`config.mk`:
```
export PLATFORM = ihp-sg13g2
export DESIGN_NAME = stack_ctrl
export DESIGN_NICKNAME = d
export VERILOG_FILES = /design/src/rtl/stack_pkg.sv /design/src/rtl/stack_ctrl.sv
export SDC_FILE = /design/constraint.sdc
export NUM_CORES = 1
export LEC_CHECK = 0
export ABC_AREA = 1
export BUFFER_PORTS_ARGS = -buffer_cell sg13g2_buf_2
export CELL_PAD_IN_SITES_DETAIL_PLACEMENT = 0
export CELL_PAD_IN_SITES_GLOBAL_PLACEMENT = 2
export CORE_MARGIN = 25
export CORE_UTILIZATION = 29
export CTS_CLUSTER_DIAMETER = 120
export CTS_CLUSTER_SIZE = 8
export DETAILED_ROUTE_END_ITERATION = 16
export PLACE_DENSITY_LB_ADDON = 0.1
export REMOVE_ABC_BUFFERS = 1
export SYNTH_ARGS = -nofsm -noshare
export SYNTH_HDL_FRONTEND = slang
export SYNTH_SLANG_ARGS = --single-unit
```
`constraint.sdc`:
```
create_clock -name clk -period 1.5 [get_ports clk]
set_input_delay 0.15 -clock clk [delete_from_list [all_inputs] [get_ports clk]]
set_output_delay 0.15 -clock clk [all_outputs]
set_load 0.05 [all_outputs]
```
`src/rtl/stack_pkg.sv`:
```
// Shared definitions for the stack-pointer controller: op codes and FSM states.
package stack_pkg;

    localparam logic [2:0] OP_NOP   = 3'b000;
    localparam logic [2:0] OP_PUSH  = 3'b001;
    localparam logic [2:0] OP_POP   = 3'b010;
    localparam logic [2:0] OP_LOAD  = 3'b011;
    localparam logic [2:0] OP_PUSH2 = 3'b100;
    localparam logic [2:0] OP_POP2  = 3'b101;
    localparam logic [2:0] OP_CLRF  = 3'b110;
    localparam logic [2:0] OP_NOP2  = 3'b111;

    typedef enum logic [0:0] {
        S_IDLE   = 1'b0,
        S_SECOND = 1'b1
    } state_t;

endpackage

```
`src/rtl/stack_ctrl.sv`:
```
// Full-descending stack pointer with one/two-word push/pop, occupancy status
// and sticky overflow/underflow/range flags; drives the data-memory address.
module stack_ctrl
    import stack_pkg::*;
#(
    parameter int unsigned         ADDR_W    = 8,
    parameter logic [ADDR_W-1:0]   STACK_TOP = 8'hFF,
    parameter int unsigned         DEPTH     = 80
) (
    input  logic              clk,
    input  logic              rst,
    input  logic [2:0]        op,
    input  logic [ADDR_W-1:0] ld_val,
    output logic [ADDR_W-1:0] sp,
    output logic [ADDR_W-1:0] mem_addr,
    output logic              mem_we,
    output logic              mem_re,
    output logic              busy,
    output logic [ADDR_W-1:0] count,
    output logic              full,
    output logic              empty,
    output logic              ovf,
    output logic              unf,
    output logic              rng_err
);

    localparam logic [ADDR_W-1:0] DEPTH_W = ADDR_W'(DEPTH);
    localparam logic [ADDR_W-1:0] LOW_LIM = STACK_TOP - DEPTH_W;
    localparam logic [ADDR_W-1:0] ONE     = ADDR_W'(1);
    localparam logic [ADDR_W-1:0] TWO     = ADDR_W'(2);

    state_t            r_state;
    logic              r_dir_push;
    logic [ADDR_W-1:0] r_sp;
    logic              r_ovf;
    logic              r_unf;
    logic              r_rng_err;

    logic [ADDR_W-1:0] w_count;
    logic              w_push_ok;
    logic              w_pop_ok;
    logic              w_push2_ok;
    logic              w_pop2_ok;
    logic              w_ld_ok;
    logic              w_do_push;
    logic              w_do_pop;

    assign w_count = STACK_TOP - r_sp;

    always_comb begin
        // NOTE: every output gets a default first so no path leaves it unassigned (no latch).
        w_push_ok  = (w_count < DEPTH_W);
        w_pop_ok   = (w_count != '0);
        w_push2_ok = ((DEPTH_W - w_count) >= TWO);
        w_pop2_ok  = (w_count >= TWO);
        w_ld_ok    = (ld_val >= LOW_LIM) && (ld_val <= STACK_TOP);
        w_do_push  = 1'b0;
        w_do_pop   = 1'b0;
        mem_addr   = r_sp;
        mem_we     = 1'b0;
        mem_re     = 1'b0;

        if (r_state == S_SECOND) begin
            // Second beat was validated when the two-word op was accepted.
            w_do_push = r_dir_push;
            w_do_pop  = !r_dir_push;
        end else begin
            case (op)
                OP_PUSH:  w_do_push = w_push_ok;
                OP_POP:   w_do_pop  = w_pop_ok;
                OP_PUSH2: w_do_push = w_push2_ok;
                OP_POP2:  w_do_pop  = w_pop2_ok;
                default:  ;
            endcase
        end

        if (w_do_push) begin
            mem_we = 1'b1;
        end
        if (w_do_pop) begin
            mem_re   = 1'b1;
            mem_addr = r_sp + ONE;
        end
    end

    always_ff @(posedge clk) begin
        // NOTE: state registers use non-blocking assignments so all updates see pre-edge values.
        if (rst) begin
            r_state    <= S_IDLE;
            r_dir_push <= 1'b0;
            r_sp       <= STACK_TOP;
            r_ovf      <= 1'b0;
            r_unf      <= 1'b0;
            r_rng_err  <= 1'b0;
        end else begin
            if (w_do_push) begin
                r_sp <= r_sp - ONE;
            end else if (w_do_pop) begin
                r_sp <= r_sp + ONE;
            end

            if (r_state == S_SECOND) begin
                r_state <= S_IDLE;
            end else begin
                case (op)
                    OP_PUSH: if (!w_push_ok) r_ovf <= 1'b1;
                    OP_POP:  if (!w_pop_ok)  r_unf <= 1'b1;
                    OP_LOAD: begin
                        if (w_ld_ok) r_sp      <= ld_val;
                        else         r_rng_err <= 1'b1;
                    end
                    OP_PUSH2: begin
                        if (w_push2_ok) begin
                            r_state    <= S_SECOND;
                            r_dir_push <= 1'b1;
                        end else begin
                            r_ovf <= 1'b1;
                        end
                    end
                    OP_POP2: begin
                        if (w_pop2_ok) begin
                            r_state    <= S_SECOND;
                            r_dir_push <= 1'b0;
                        end else begin
                            r_unf <= 1'b1;
                        end
                    end
                    OP_CLRF: begin
                        r_ovf     <= 1'b0;
                        r_unf     <= 1'b0;
                        r_rng_err <= 1'b0;
                    end
                    default: ;
                endcase
            end
        end
    end

    assign sp      = r_sp;
    assign busy    = (r_state == S_SECOND);
    assign count   = w_count;
    assign full    = (w_count == DEPTH_W);
    assign empty   = (w_count == '0);
    assign ovf     = r_ovf;
    assign unf     = r_unf;
    assign rng_err = r_rng_err;

endmodule

```
`ihp-sg13g2_excerpts/config.mk`:
```
# From ihp-sg13g2/config.mk (excerpt)
# The design's config.mk overrides what is set with ?=.
export DONT_USE_CELLS += \
sg13g2_lgcp_1 \
sg13g2_sighold \
sg13g2_slgcp_1 \
sg13g2_dfrbp_2
export CORE_MARGIN ?= 17.5
export PLACE_DENSITY ?= 0.65
export MIN_ROUTING_LAYER    ?= Metal2
export MAX_ROUTING_LAYER    ?= Metal5
```
`ihp-sg13g2_excerpts/tech.lef`:
```
# From ihp-sg13g2/lef/sg13g2_tech.lef (excerpt)
LAYER Metal2
  TYPE ROUTING ;
  DIRECTION VERTICAL ;
  PITCH 0.48 ;
  WIDTH 0.20 ;
END Metal2
LAYER Metal3
  TYPE ROUTING ;
  DIRECTION HORIZONTAL ;
  PITCH 0.42 ;
  WIDTH 0.20 ;
END Metal3
LAYER Metal4
  TYPE ROUTING ;
  DIRECTION VERTICAL ;
  PITCH 0.48 ;
  WIDTH 0.20 ;
END Metal4
LAYER Metal5
  TYPE ROUTING ;
  DIRECTION HORIZONTAL ;
  PITCH 0.42 ;
  WIDTH 0.20 ;
END Metal5
# From ihp-sg13g2/lef/sg13g2_stdcell.lef (excerpt)
SITE CoreSite
  CLASS CORE ;
  SIZE 0.48 BY 3.78 ;
END CoreSite
```
`ihp-sg13g2_excerpts/setRC.tcl`:
```
# From ihp-sg13g2/setRC.tcl (excerpt)
# Resistance in kohm and capacitance in pF, per um of wire. Final timing uses extracted values instead.
set_layer_rc -layer Metal2 -resistance 2.53519E-03 -capacitance 1.69121E-04
set_layer_rc -layer Metal3 -resistance 1.54329E-03 -capacitance 1.82832E-04
set_layer_rc -layer Metal4 -resistance 6.31424E-04 -capacitance 1.66454E-04
set_layer_rc -layer Metal5 -resistance 6.84051E-04 -capacitance 8.57431E-05
set_wire_rc -signal -resistance 2.07259E-03 -capacitance 1.73072E-04
set_wire_rc -clock -resistance 2.48603E-03 -capacitance 1.44812E-04
```
`ihp-sg13g2_excerpts/cells.lib`:
```
/* Excerpt of the cell library that the flow read, with its values unchanged. Cells: for some kinds
   of gate, the type with the most instances after synthesis of run 1. It also covers part of the
   worst setup path after layout of run 1. Delay tables are given for some arcs of that path, cut to
   the rows and columns near its slews and loads. Everything else is left out. */
/* ihp-sg13g2/lib/sg13g2_stdcell_typ_1p20V_25C.lib */
library (sg13g2_stdcell_typ_1p20V_25C) {
  delay_model : table_lookup;
  capacitive_load_unit (1,pf);
  leakage_power_unit : "1pW";
  time_unit : "1ns";
  voltage_unit : "1V";
  input_threshold_pct_fall : 50;
  input_threshold_pct_rise : 50;
  nom_temperature : 25;
  nom_voltage : 1.2;
  output_threshold_pct_fall : 50;
  output_threshold_pct_rise : 50;
  slew_lower_threshold_pct_fall : 20;
  slew_lower_threshold_pct_rise : 20;
  slew_upper_threshold_pct_fall : 80;
  slew_upper_threshold_pct_rise : 80;
  operating_conditions (sg13g2_stdcell_typ_1p20V_25C) {
    process : 1;
    temperature : 25;
    voltage : 1.2;
  }
  lu_table_template (TIMING_DELAY_7x7ds1) {
    variable_1 : input_net_transition;
    variable_2 : total_output_net_capacitance;
  }
  cell (sg13g2_a21oi_1) {
    area : 9.072;
    cell_leakage_power : 114.477;
    pin (Y) {
      direction : "output";
      function : "!((A1*A2)+B1)";
      max_capacitance : 0.3;
    }
    pin (A1) {
      direction : "input";
      capacitance : 0.00301392;
    }
    pin (A2) {
      direction : "input";
      capacitance : 0.00304949;
    }
    pin (B1) {
      direction : "input";
      capacitance : 0.00287829;
    }
  }
  cell (sg13g2_buf_8) {
    area : 23.5872;
    pin (X) {
      direction : "output";
      function : "A";
      max_capacitance : 2.4;
      timing () {
        related_pin : "A";
        timing_sense : positive_unate;
        timing_type : combinational;
        cell_fall (TIMING_DELAY_7x7ds1) {
          index_1 ("0.0186, 0.0966");
          index_2 ("0.001, 0.1872");
          values ( \
            "0.0630408, 0.128584", \
            "0.100198, 0.166951" \
          );
        }
      }
    }
    pin (A) {
      direction : "input";
      capacitance : 0.00856578;
    }
  }
  cell (sg13g2_dfrbpq_2) {
    area : 50.8032;
    pin (Q) {
      direction : "output";
      function : "IQ";
      max_capacitance : 0.6;
      timing () {
        related_pin : "CLK";
        timing_sense : non_unate;
        timing_type : rising_edge;
        cell_rise (TIMING_DELAY_7x7ds1) {
          index_1 ("0.0186, 0.0966");
          index_2 ("0.001, 0.0468, 0.078");
          values ( \
            "0.167479, 0.239245, 0.282804", \
            "0.205028, 0.276785, 0.320311" \
          );
        }
      }
    }
    pin (CLK) {
      direction : "input";
      capacitance : 0.00277906;
    }
    pin (D) {
      direction : "input";
      capacitance : 0.00142328;
    }
    pin (RESET_B) {
      direction : "input";
      capacitance : 0.00513072;
    }
    ff (IQ,IQN) {
      clear : "RESET_B'";
      clocked_on : "CLK";
      next_state : "D";
    }
  }
  cell (sg13g2_inv_1) {
    area : 5.4432;
    cell_leakage_power : 63.0032;
    pin (Y) {
      direction : "output";
      function : "!(A)";
      max_capacitance : 0.3;
    }
    pin (A) {
      direction : "input";
      capacitance : 0.00286745;
    }
  }
  cell (sg13g2_inv_4) {
    area : 10.8864;
    pin (Y) {
      direction : "output";
      function : "!(A)";
      max_capacitance : 1.2;
      timing () {
        related_pin : "A";
        timing_sense : negative_unate;
        timing_type : combinational;
        cell_fall (TIMING_DELAY_7x7ds1) {
          index_1 ("0.0966, 0.174, 0.3294");
          index_2 ("0.001, 0.0936, 0.156");
          values ( \
            "0.0319803, 0.117677, 0.155566", \
            "0.0399339, 0.151627, 0.196367", \
            "0.0498548, 0.202455, 0.260076" \
          );
        }
      }
    }
    pin (A) {
      direction : "input";
      capacitance : 0.0112211;
    }
  }
  cell (sg13g2_nand2_1) {
    area : 7.2576;
    cell_leakage_power : 81.2456;
    pin (Y) {
      direction : "output";
      function : "!(A*B)";
      max_capacitance : 0.3;
    }
    pin (A) {
      direction : "input";
      capacitance : 0.00288593;
    }
    pin (B) {
      direction : "input";
      capacitance : 0.00297812;
    }
  }
  cell (sg13g2_nand3_1) {
    area : 9.072;
    pin (Y) {
      direction : "output";
      function : "!(A*B*C)";
      max_capacitance : 0.3;
      timing () {
        related_pin : "B";
        timing_sense : negative_unate;
        timing_type : combinational;
        cell_fall (TIMING_DELAY_7x7ds1) {
          index_1 ("0.0186, 0.0966");
          index_2 ("0.001, 0.0234");
          values ( \
            "0.0533148, 0.188643", \
            "0.0793009, 0.223065" \
          );
        }
      }
    }
    pin (A) {
      direction : "input";
      capacitance : 0.00287977;
    }
    pin (B) {
      direction : "input";
      capacitance : 0.00300949;
    }
    pin (C) {
      direction : "input";
      capacitance : 0.00297917;
    }
  }
  cell (sg13g2_nor3_2) {
    area : 16.3296;
    pin (Y) {
      direction : "output";
      function : "!(A+B+C)";
      max_capacitance : 0.6;
      timing () {
        related_pin : "B";
        timing_sense : negative_unate;
        timing_type : combinational;
        cell_rise (TIMING_DELAY_7x7ds1) {
          index_1 ("0.0186, 0.0966");
          index_2 ("0.001, 0.0468, 0.078");
          values ( \
            "0.0646975, 0.269395, 0.406645", \
            "0.0892436, 0.298488, 0.43628" \
          );
        }
      }
    }
    pin (A) {
      direction : "input";
      capacitance : 0.00575969;
    }
    pin (B) {
      direction : "input";
      capacitance : 0.0057518;
    }
    pin (C) {
      direction : "input";
      capacitance : 0.00557185;
    }
  }
  cell (sg13g2_o21ai_1) {
    area : 9.072;
    pin (Y) {
      direction : "output";
      function : "!((A1+A2)*B1)";
      max_capacitance : 0.3;
      timing () {
        related_pin : "A1";
        timing_sense : negative_unate;
        timing_type : combinational;
        cell_rise (TIMING_DELAY_7x7ds1) {
          index_1 ("0.0186, 0.0966");
          index_2 ("0.001, 0.0234, 0.039");
          values ( \
            "0.0668415, 0.223627, 0.330984", \
            "0.0953483, 0.256032, 0.363672" \
          );
        }
      }
    }
    pin (A1) {
      direction : "input";
      capacitance : 0.00337155;
    }
    pin (A2) {
      direction : "input";
      capacitance : 0.0033406;
    }
    pin (B1) {
      direction : "input";
      capacitance : 0.00320963;
    }
  }
}
```
After elaboration in Yosys (flattened, before gate mapping)
Cells that the tools add are included.
- register bits: 13
- bits of input ports: 13
- output and inout bits: 32
- add/sub/neg operators: 4
- order comparisons: 4
- eq/ne operators: 14
- muxes and demuxes: 25
- bitwise logic cells: 1
- reductions and logical operators: 12
- operators by type and width (operator ; count):
    8-bit two-way mux ; 5
    8-bit by 2-bit >= comparator with 1-bit output, second input constant ; 2
    2-bit != test, second input constant ; 7
    1-bit two-way mux ; 13
    4-bit AND reduction ; 3
    1-bit one-hot mux with 2 select lines ; 5
    3-bit == test, second input constant ; 3
    8-bit by 1-bit adder with 8-bit output, second input constant ; 1
    8-bit by 7-bit == test with 1-bit output, second input constant ; 1
    8-bit >= comparator, second input constant ; 1
    8-bit zero test ; 1
    8-bit by 7-bit < comparator with 1-bit output, second input constant ; 1
    8-bit nonzero test ; 1
    7-bit by 8-bit subtractor with 8-bit output, first input constant ; 1
    8-bit by 1-bit subtractor with 8-bit output, second input constant ; 1
    8-bit subtractor, first input constant ; 1
    3-bit by 2-bit == test with 1-bit output, second input constant ; 2
    1-bit one-hot mux with 3 select lines ; 2
    3-bit nonzero test ; 2
    2-bit nonzero test ; 2
    3-bit by 1-bit == test with 1-bit output, second input constant ; 1
    3-bit AND reduction ; 1
    2-bit OR reduction ; 1
    1-bit zero test ; 1
    1-bit NOT ; 1

Logic depth before layout (Yosys ltp)
Gate-level depths: netlist of run 1.
- word-level depth: 9
- depth in mapped cells: 13
- depth with buffers taken out: 12

Least setup slack after synthesis of run 1
No wires, ideal clock.
- path kind: register to register
- start point: reg r_sp[6] (netlist: sp[6])
- end point: reg r_sp[5] (netlist: sp[5])
- library setup time: 129 ps
- data arrival time: 1581 ps
- slack: -210 ps
- cell stages (with the launch flop): 10
- buffers on the path: 0
- period minus slack after synthesis: 1710 ps
- cell sequence: dfrbpq_1 -> inv_2 -> nor3_2 -> nand2_1 -> nand2_2 -> nand3_1 -> nand3_1 -> xnor2_1 -> nor2_1 -> o21ai_1
- word-level cells in the longest chain between the ends: 9
- elaborated cells between the ends (all ways): 15
- classes of those cells: add/sub (2); order compare (3); mux (9); reduce/logical (1)
- RTL lines (what ; line ; text):
    from (decl) ; stack_ctrl.sv:34 ; logic [ADDR_W-1:0] r_sp;
    from (signal assigned) ; stack_ctrl.sv:97 ; r_sp <= r_sp - ONE;
    from (signal assigned) ; stack_ctrl.sv:99 ; r_sp <= r_sp + ONE;
    from (signal assigned) ; stack_ctrl.sv:109 ; if (w_ld_ok) r_sp <= ld_val;
    8-bit subtractor * ; stack_ctrl.sv:48 ; assign w_count = STACK_TOP - r_sp;
    net count[6] ; stack_ctrl.sv:19 ; output logic [ADDR_W-1:0] count,
    8-bit by 2-bit >= comparator with 1-bit output or 8-bit nonzero test (tied branches) ; stack_ctrl.sv:55, stack_ctrl.sv:53 ;
    1-bit one-hot mux with 2 select lines * ; stack_ctrl.sv:68 ; case (op)
    1-bit two-way mux * ; stack_ctrl.sv:63 ; if (r_state == S_SECOND) begin
    8-bit two-way mux * ; -- ;
    net mem_addr[5] ; stack_ctrl.sv:15 ; output logic [ADDR_W-1:0] mem_addr,
    8-bit two-way mux * ; stack_ctrl.sv:96 ; if (w_do_push) begin
    8-bit two-way mux ; stack_ctrl.sv:109 ;
    8-bit two-way mux ; stack_ctrl.sv:105 ; case (op)
    8-bit two-way mux * ; stack_ctrl.sv:102 ; if (r_state == S_SECOND) begin
The timed path passes the listed nets; every way through them passes the cells marked *.
A chain may end at the register's enable or synchronous reset.

Final worst setup path of run 1
- start point: reg r_sp[7] (netlist: sp[7])
- end point: out mem_addr[3]
- word-level cells in the longest chain between the ends: 5
- elaborated cells between the ends (all ways): 6
- classes of those cells: add/sub (1); order compare (1); mux (3); reduce/logical (1)
- RTL lines (what ; line ; text):
    8-bit subtractor * ; stack_ctrl.sv:48 ;
    8-bit by 2-bit >= comparator with 1-bit output or 8-bit nonzero test (tied branches) ; stack_ctrl.sv:55, stack_ctrl.sv:53 ;
    1-bit one-hot mux with 2 select lines * ; stack_ctrl.sv:68 ;
    1-bit two-way mux * ; stack_ctrl.sv:63 ;
    8-bit two-way mux * ; stack_ctrl.sv:80 ; if (w_do_pop) begin
    to (decl) ; stack_ctrl.sv:15 ;
Mark *: on every way between the ends. The rest lies on a longest branch, timed or not.

Use of the excerpt's cells after synthesis of run 1
- instances and area (cell type ; count ; area of all instances (um^2)):
    nand2_1 ; 31 ; 225.0
    a21oi_1 ; 21 ; 190.5
    inv_1 ; 21 ; 114.3
    nand3_1 ; 13 ; 117.9
    o21ai_1 ; 11 ; 99.8
    buf_8 ; 1 ; 23.6
    nor3_2 ; 1 ; 16.3
    inv_4 ; 1 ; 10.9
    types not in the excerpt (15) ; 71 ; 1201.1
    all cells ; 171 ; 1999.4

Worst setup path after layout of run 1, arc by arc
Extracted parasitics: loads include the wires, and delays are computed at the effective capacitance, not at the whole load.
- path kind: register to output
- clock arrival at the launching flip-flop: 0.1725 ns
- arcs (cell type ; timing arc ; edge in and out ; wire delay to the input (ns) ; input slew (ns) ; load (pF) ; cell delay (ns) ; output arrival (ns)):
    dfrbpq_2 ; CLK->Q ; rise->rise ; 0.0000 ; 0.0512 ; 0.0228 ; 0.2171 ; 0.3896
    nand2_2 ; A->Y ; rise->fall ; 0.0004 ; 0.0581 ; 0.0071 ; 0.0532 ; 0.4432
    nor3_2 ; B->Y ; fall->rise ; 0.0001 ; 0.0394 ; 0.0142 ; 0.1305 ; 0.5738
    nand2_2 ; B->Y ; rise->fall ; 0.0002 ; 0.1222 ; 0.0088 ; 0.0821 ; 0.6561
    nand2_2 ; A->Y ; fall->rise ; 0.0001 ; 0.0514 ; 0.0077 ; 0.0394 ; 0.6955
    nand3_1 ; B->Y ; rise->fall ; 0.0001 ; 0.0329 ; 0.0141 ; 0.1379 ; 0.8335
    nand2_2 ; A->Y ; fall->rise ; 0.0002 ; 0.1361 ; 0.0370 ; 0.1241 ; 0.9577
    inv_4 ; A->Y ; rise->fall ; 0.0004 ; 0.1067 ; 0.0164 ; 0.0478 ; 1.0060
    o21ai_1 ; A1->Y ; fall->rise ; 0.0001 ; 0.0320 ; 0.0082 ; 0.1223 ; 1.1284
    inv_1 ; A->Y ; rise->fall ; 0.0001 ; 0.1145 ; 0.0089 ; 0.0716 ; 1.2001
    buf_8 ; A->X ; fall->fall ; 0.0000 ; 0.0501 ; 0.0524 ; 0.0959 ; 1.2960
- data arrival time: 1.2968 ns
- data required time: 1.3500 ns
- slack: 0.0532 ns

==> impl_results.md, run 1 <==
- Fillers: 459
- Max clock buf depth: 2
- WP buf/inv: 3
- CTS HTree Levels: 1
- Final Hold Viols: 0
- TritonCTS Buffers: 3
- Worst-Margin Slew: 0.1896 ns
- Die height: 133.0 µm
- Multi-input logic area: 1183 µm²
- Row Count: 21
- CP max-delay cell: dfrbpq_2
- RePlAce Congestion: 0.5089
- Critical path's top delay family: simple AND/OR/NAND/NOR gates
- Drt total wl: 5688 µm
- Die footprint: 17700 µm²
- 1st-pass router iterations: 4
- Syn Std Cell Area: 1999 µm²
- Final Cycle Share: 0.9645
- Vias: 1262
- Drt first-iter violations: 50
- Most frequent cells in the layout: buf_2, nand2_1, inv_1
- CTS Hold Bufs: 0
- Crit path kind: register to output port
- Normalized max-slew margin: 0.9244
- RSZ-0062 raised after global routing: true
- Placement Setup Slack: 0.06880 ns
- HPWL after detailed placement: 4797 µm
- Tapcell Cnt: 0
- CP required: 1.35 ns
- Most common cell after layout, fill and taps aside: buf_2
- R2R Setup Slk: 0.16 ns
- PwrDens: 580.7 nW/µm²
- Mapped Cells: 171
- Gr usage total: 0.04357
- Tmin final: 1.447 ns
- Max Slew Vio Count: 0
- Worst-path clk slew: 0.05 ns
- DRC: 0
- Outcome: completed
- Horiz. Die Dim: 133.0 µm
- Avg Cell Area, Syn: 11.69 µm²
- CP Max Fanout: 6
- GR Util Metal3: 0.07405
- Maximum single-stage delay on the critical path: 0.22 ns
- Leak: 236.6 nW
- CP Capture Type: output port
- Max_cap viols: 0
- Routed Antenna Nets: 0
- Crit path top cell by count: nand2_2
- Antenna violations before repair: 0
- Vias in the first global route: 1326
- Sequential Area: 651.4 µm²
- Maximum vdd drop: 5.436 mV
- Later-pin clock latency in the skew report: 0.17 ns
- Global routing Metal2 resource utilization: 0.1034
- CP Launch Type: register
- Syn. warnings: 1
- Number of synthesized register bits: 13
- Congestion Overflow GR: 0
- Pin count of the biggest net entering global routing: 9
- Tightest Hold Check Type: primary input to register
- PortBufs: 44
- CTS tree: built
- Core box area: 6554 µm²
- Clock skew: 0.001176 ns
- Diode count: 0
- Metal4 global-route usage: 0
- Routed vias/inst: 5.008
- First-pass GRT wire length: 8517 µm
- Register area share after synthesis: 0.3185
- Most Used Layer, Global Route: Metal2
- Final nets: 266
- Fmax achieved: 691.2 MHz
- Layout cell share with drive strength beyond 1: 0.3532
- Worst Slack Setup Final: 0.05323 ns
- Starting Density: 0.3051
- Layout Utilization: 0.4416
- Io pins: 45
- Syn-to-layout area delta: 44.74%
- Crit path arrival time: 1.30 ns
- Synth cell types: 23
- Root buf cell: buf_4
- Clk sinks: 13
- Routed wire per std cell: 22.57 µm
- Pins over their fanout limit: 0
- Crit-path cells: nand2_2 -> nor3_2 -> nand2_2 -> nand2_2 -> nand3_1 -> nand2_2 -> inv_4 -> o21ai_1 -> inv_1 -> buf_8
- Setup violators final: 0
through the flow:
| step | TNS (ns) | std cells | cell area [µm²] | hold WS [ns] | total power [mW] |
|---|---|---|---|---|---|
| 4_1_cts | -0.002228 | 243 | 2662 | 0.1404 | 1.573 |
| 6_report | 0 | 252 | 2894 | 0.1471 | 1.681 |
| 3_5_place_dp | 0 | 236 | 2546 | 0.2829 | 1.373 |
| 2_1_floorplan | -0.8189 | 180 | 2041 | 0.2213 | 1.115 |
| 3_3_place_gp | 0 | 236 | 2546 | 0.2752 | 1.376 |
| 5_1_grt | -0.1792 | 252 | 2894 | 0.1490 | 1.789 |
path summary, 6_finish.rpt:
kind | from | to | cells past startpoint
max | sp[7]$_SDFF_PP1_ | mem_addr[3] | 10
max reg2reg | sp[7]$_SDFF_PP1_ | sp[5]$_SDFF_PP1_ | 11
min reg2reg | rng_err$_SDFFE_PP0P_ | rng_err$_SDFFE_PP0P_ | 2
min | op[0] | r_dir_push$_SDFFE_PP0P_ | 2
repair_timing:
item / in CTS / in global routing
pin swaps: 2 / 13
setup buffers: 3 / 9
setup endpoints to repair: 6 / 9
endpoints found under the hold margin: 0 / 0
resized for setup: 11 / 29
registers in the layout, indices dropped and copies added (netlist names):
signal      flops
unf             1
busy            1
rng_err         1
r_dir_push      1
sp              8
ovf             1
synthesized netlist by cell type (all sizes together):
cell	number	area [µm²]
o21ai	11	99.79
nand2b	2	18.14
nand3	13	117.9
buf	3	45.36
and2	4	36.29
nand2	39	312.1
nor3	5	52.62
tiehi	1	7.258
inv	28	168.7
xnor2	9	130.6
dfrbpq	13	636.9
a21oi	21	190.5
nor2b	1	9.072
nand4	2	21.77
a22oi	2	21.70
nor2	17	130.6
cell families (layout without fill, tap and decap cells):
logic type / count (synthesis) / count (layout) / share of synthesized area
AND/OR/NAND/NOR: 83 / 83 / 0.3494
AO/OA/AOI/OAI: 34 / 34 / 0.1560
buffers and inverters: 31 / 100 / 0.1071
flip-flops: 13 / 13 / 0.3185
XOR/XNOR: 9 / 9 / 0.06534
other: 1 / 13 / 0.003630
layout make-up:
type | count | share of cell area
clock buffer | 3 | 0.01505
sequential | 13 | 0.2251
timing repair buffer | 68 | 0.2564
clock inverter | 1 | 0.001881
inverter | 28 | 0.06019
multi-input combinational | 126 | 0.4088
tie | 13 | 0.03260
metal layers:
layer,up-vias,routed length (µm)
Metal3,6,2622
Metal4,0,29
Metal1,709,-
Metal5,-,0
Metal2,547,3036
report_power, final:
| part | total (mW) | switching (mW) | internal [mW] |
|---|---|---|---|
| registers | 0.539 | 0.0254 | 0.513 |
| clock network | 0.156 | 0.0802 | 0.0760 |
| logic | 0.986 | 0.633 | 0.353 |
No activity file was read; power rests on OpenSTA's default activity.
==> run 2: changes to the inputs <==
MAX_ROUTING_LAYER = Metal4   (was unset)
==> run 2 against run 1 <==
First-iteration DRC count down 36%. Clock skew up 0.0010 ns. Core utilization unchanged.
==> impl_results.md, run 2 (synthesis results as in run 1) <==
- Gr usage total: 0.06043
- CTS HTree Levels: 1
- HPWL after detailed placement: 4797 µm
- DRC: 0
- Worst R2R Start: sp[7]$_SDFF_PP1_
- Worst-path clk slew: 0.05 ns
- Vias: 1260
- RSZ-0062 raised after global routing: true
- Max Slew Vio Count: 0
- Setup violators final: 0
- Pins over their fanout limit: 0
- Drt total wl: 5682 µm
- Hold_ws: 0.1460 ns
- Setup TNS: 0 ns
- Fmax achieved: 693.2 MHz
- 1st-pass router iterations: 4
- Power Total: 1.683 mW
- Clk sinks: 13
- CP required: 1.35 ns
- Final Hold Viols: 0
- Routed vias/inst: 5.000
- Tightest Hold Check Type: primary input to register
- Worst hold endpoint: r_dir_push$_SDFFE_PP0P_
- Clock skew: 0.002208 ns
- Layout cell share with drive strength beyond 1: 0.3532
- Starting Density: 0.3051
- Max clock buf depth: 2
- Routed wire per std cell: 22.55 µm
- Final Instance Area: 2894 µm²
- Hold_sp: op[0]
- Placed cell areas: 2546 µm²
- Die footprint: 17700 µm²
- Maximum vdd drop: 5.422 mV
- Row Count: 21
- Fin cells: 252
- PortBufs: 44
- Vias in the first global route: 1335
- Max_cap viols: 0
- Drt first-iter violations: 32
- Tmin final: 1.443 ns
- Tapcell Cnt: 0
- Syn-to-layout area delta: 44.74%
- Core box area: 6554 µm²
- Antenna violations before repair: 0
- R2R Setup Slk: 0.16 ns
- Largest register FFs: 8
- Die height: 133.0 µm
- Pin count of the biggest net entering global routing: 9
- Most frequent cells in the layout: buf_2, nand2_1, inv_1
- Congestion Overflow GR: 0
- Hold Crit Depth: 2
- R2R Path End: sp[5]$_SDFF_PP1_
- Io pins: 45
- CTS Hold Bufs: 0
- Final Cycle Share: 0.9618
- Worst-Margin Slew: 0.1896 ns
- Diode count: 0
- Later-pin clock latency in the skew report: 0.17 ns
- Final nets: 266
- PwrDens: 581.4 nW/µm²
- Crit path kind: register to output port
- First-pass GRT wire length: 8517 µm
- CTS tree: built
- CP Launch Type: register
- Most common cell after layout, fill and taps aside: buf_2
- Root buf cell: buf_4
- TritonCTS Buffers: 3
- Placed insts: 236
- CP Max Fanout: 6
- Routed Antenna Nets: 0
- RePlAce Congestion: 0.6317
- CP Capture Type: output port
- Crit path arrival time: 1.29 ns
- Leak: 236.6 nW
- Horiz. Die Dim: 133.0 µm
- Normalized max-slew margin: 0.9244
- Critical path launch point: sp[7]$_SDFF_PP1_
- R2R cell count: 11
- Outcome: completed
run 2: routing by layer:
metal   routed length (µm)  vias to the layer above  track usage  share of wire
Metal5                   0                        -            -              0
Metal4                  28                        0            0         0.0049
Metal3                2639                        4      0.07425           0.46
Metal2                3014                      548       0.1029           0.53
Metal1                   -                      708            -              -
run 2: timing repair:
action,4_1_cts,5_1_grt
setup buffers,3,9
pin swaps,2,13
gates resized for setup,11,29
endpoints found under the setup margin,6,9
run 2: critical path: stages (launching register included):
cell and delay, ns:
dfrbpq_2 0.22, nand2_2 0.05, nor3_2 0.13, nand2_2 0.08, nand2_2 0.04, nand3_1 0.13, nand2_2 0.12, inv_4 0.05
o21ai_1 0.12, inv_1 0.07, buf_8 0.10
run 2: how the worst max path moves through the flow:
| stage | endpoint | cells past startpoint |
|---|---|---|
| global placement | mem_addr[7] | 10 |
| global route | mem_addr[3] | 10 |
| finish | mem_addr[3] | 10 |
| detailed placement | mem_addr[7] | 11 |
| floorplan | sp[5]$_SDFF_PP1_ | 9 |
| CTS | mem_addr[7] | 11 |
run 2: final cells by class:
| class | count | area [µm²] |
|---|---|---|
| repair buffers | 68 | 742.1 |
| flip-flops and latches | 13 | 651.4 |
| tie cells | 13 | 94.35 |
| inverters | 28 | 174.2 |
| multi-input cells | 126 | 1183 |
| clock buffers | 3 | 43.55 |
| clock inverters | 1 | 5.443 |
| fillers | 459 | 3660 |
run 2: metrics by stage:
stage / setup WS, ns / util
2_1_floorplan: -0.2119 / -
3_3_place_gp: 0.08621 / 0.3884
3_5_place_dp: 0.06880 / 0.3884
4_1_cts: -0.002228 / 0.4061
5_1_grt: -0.06721 / 0.4416
6_report: 0.05735 / 0.4416
run 2: report_power, final:
part	total, mW	internal [mW]	switching [mW]
Combinational	0.986	0.353	0.633
Clock	0.158	0.0761	0.0819
Sequential	0.539	0.513	0.0256
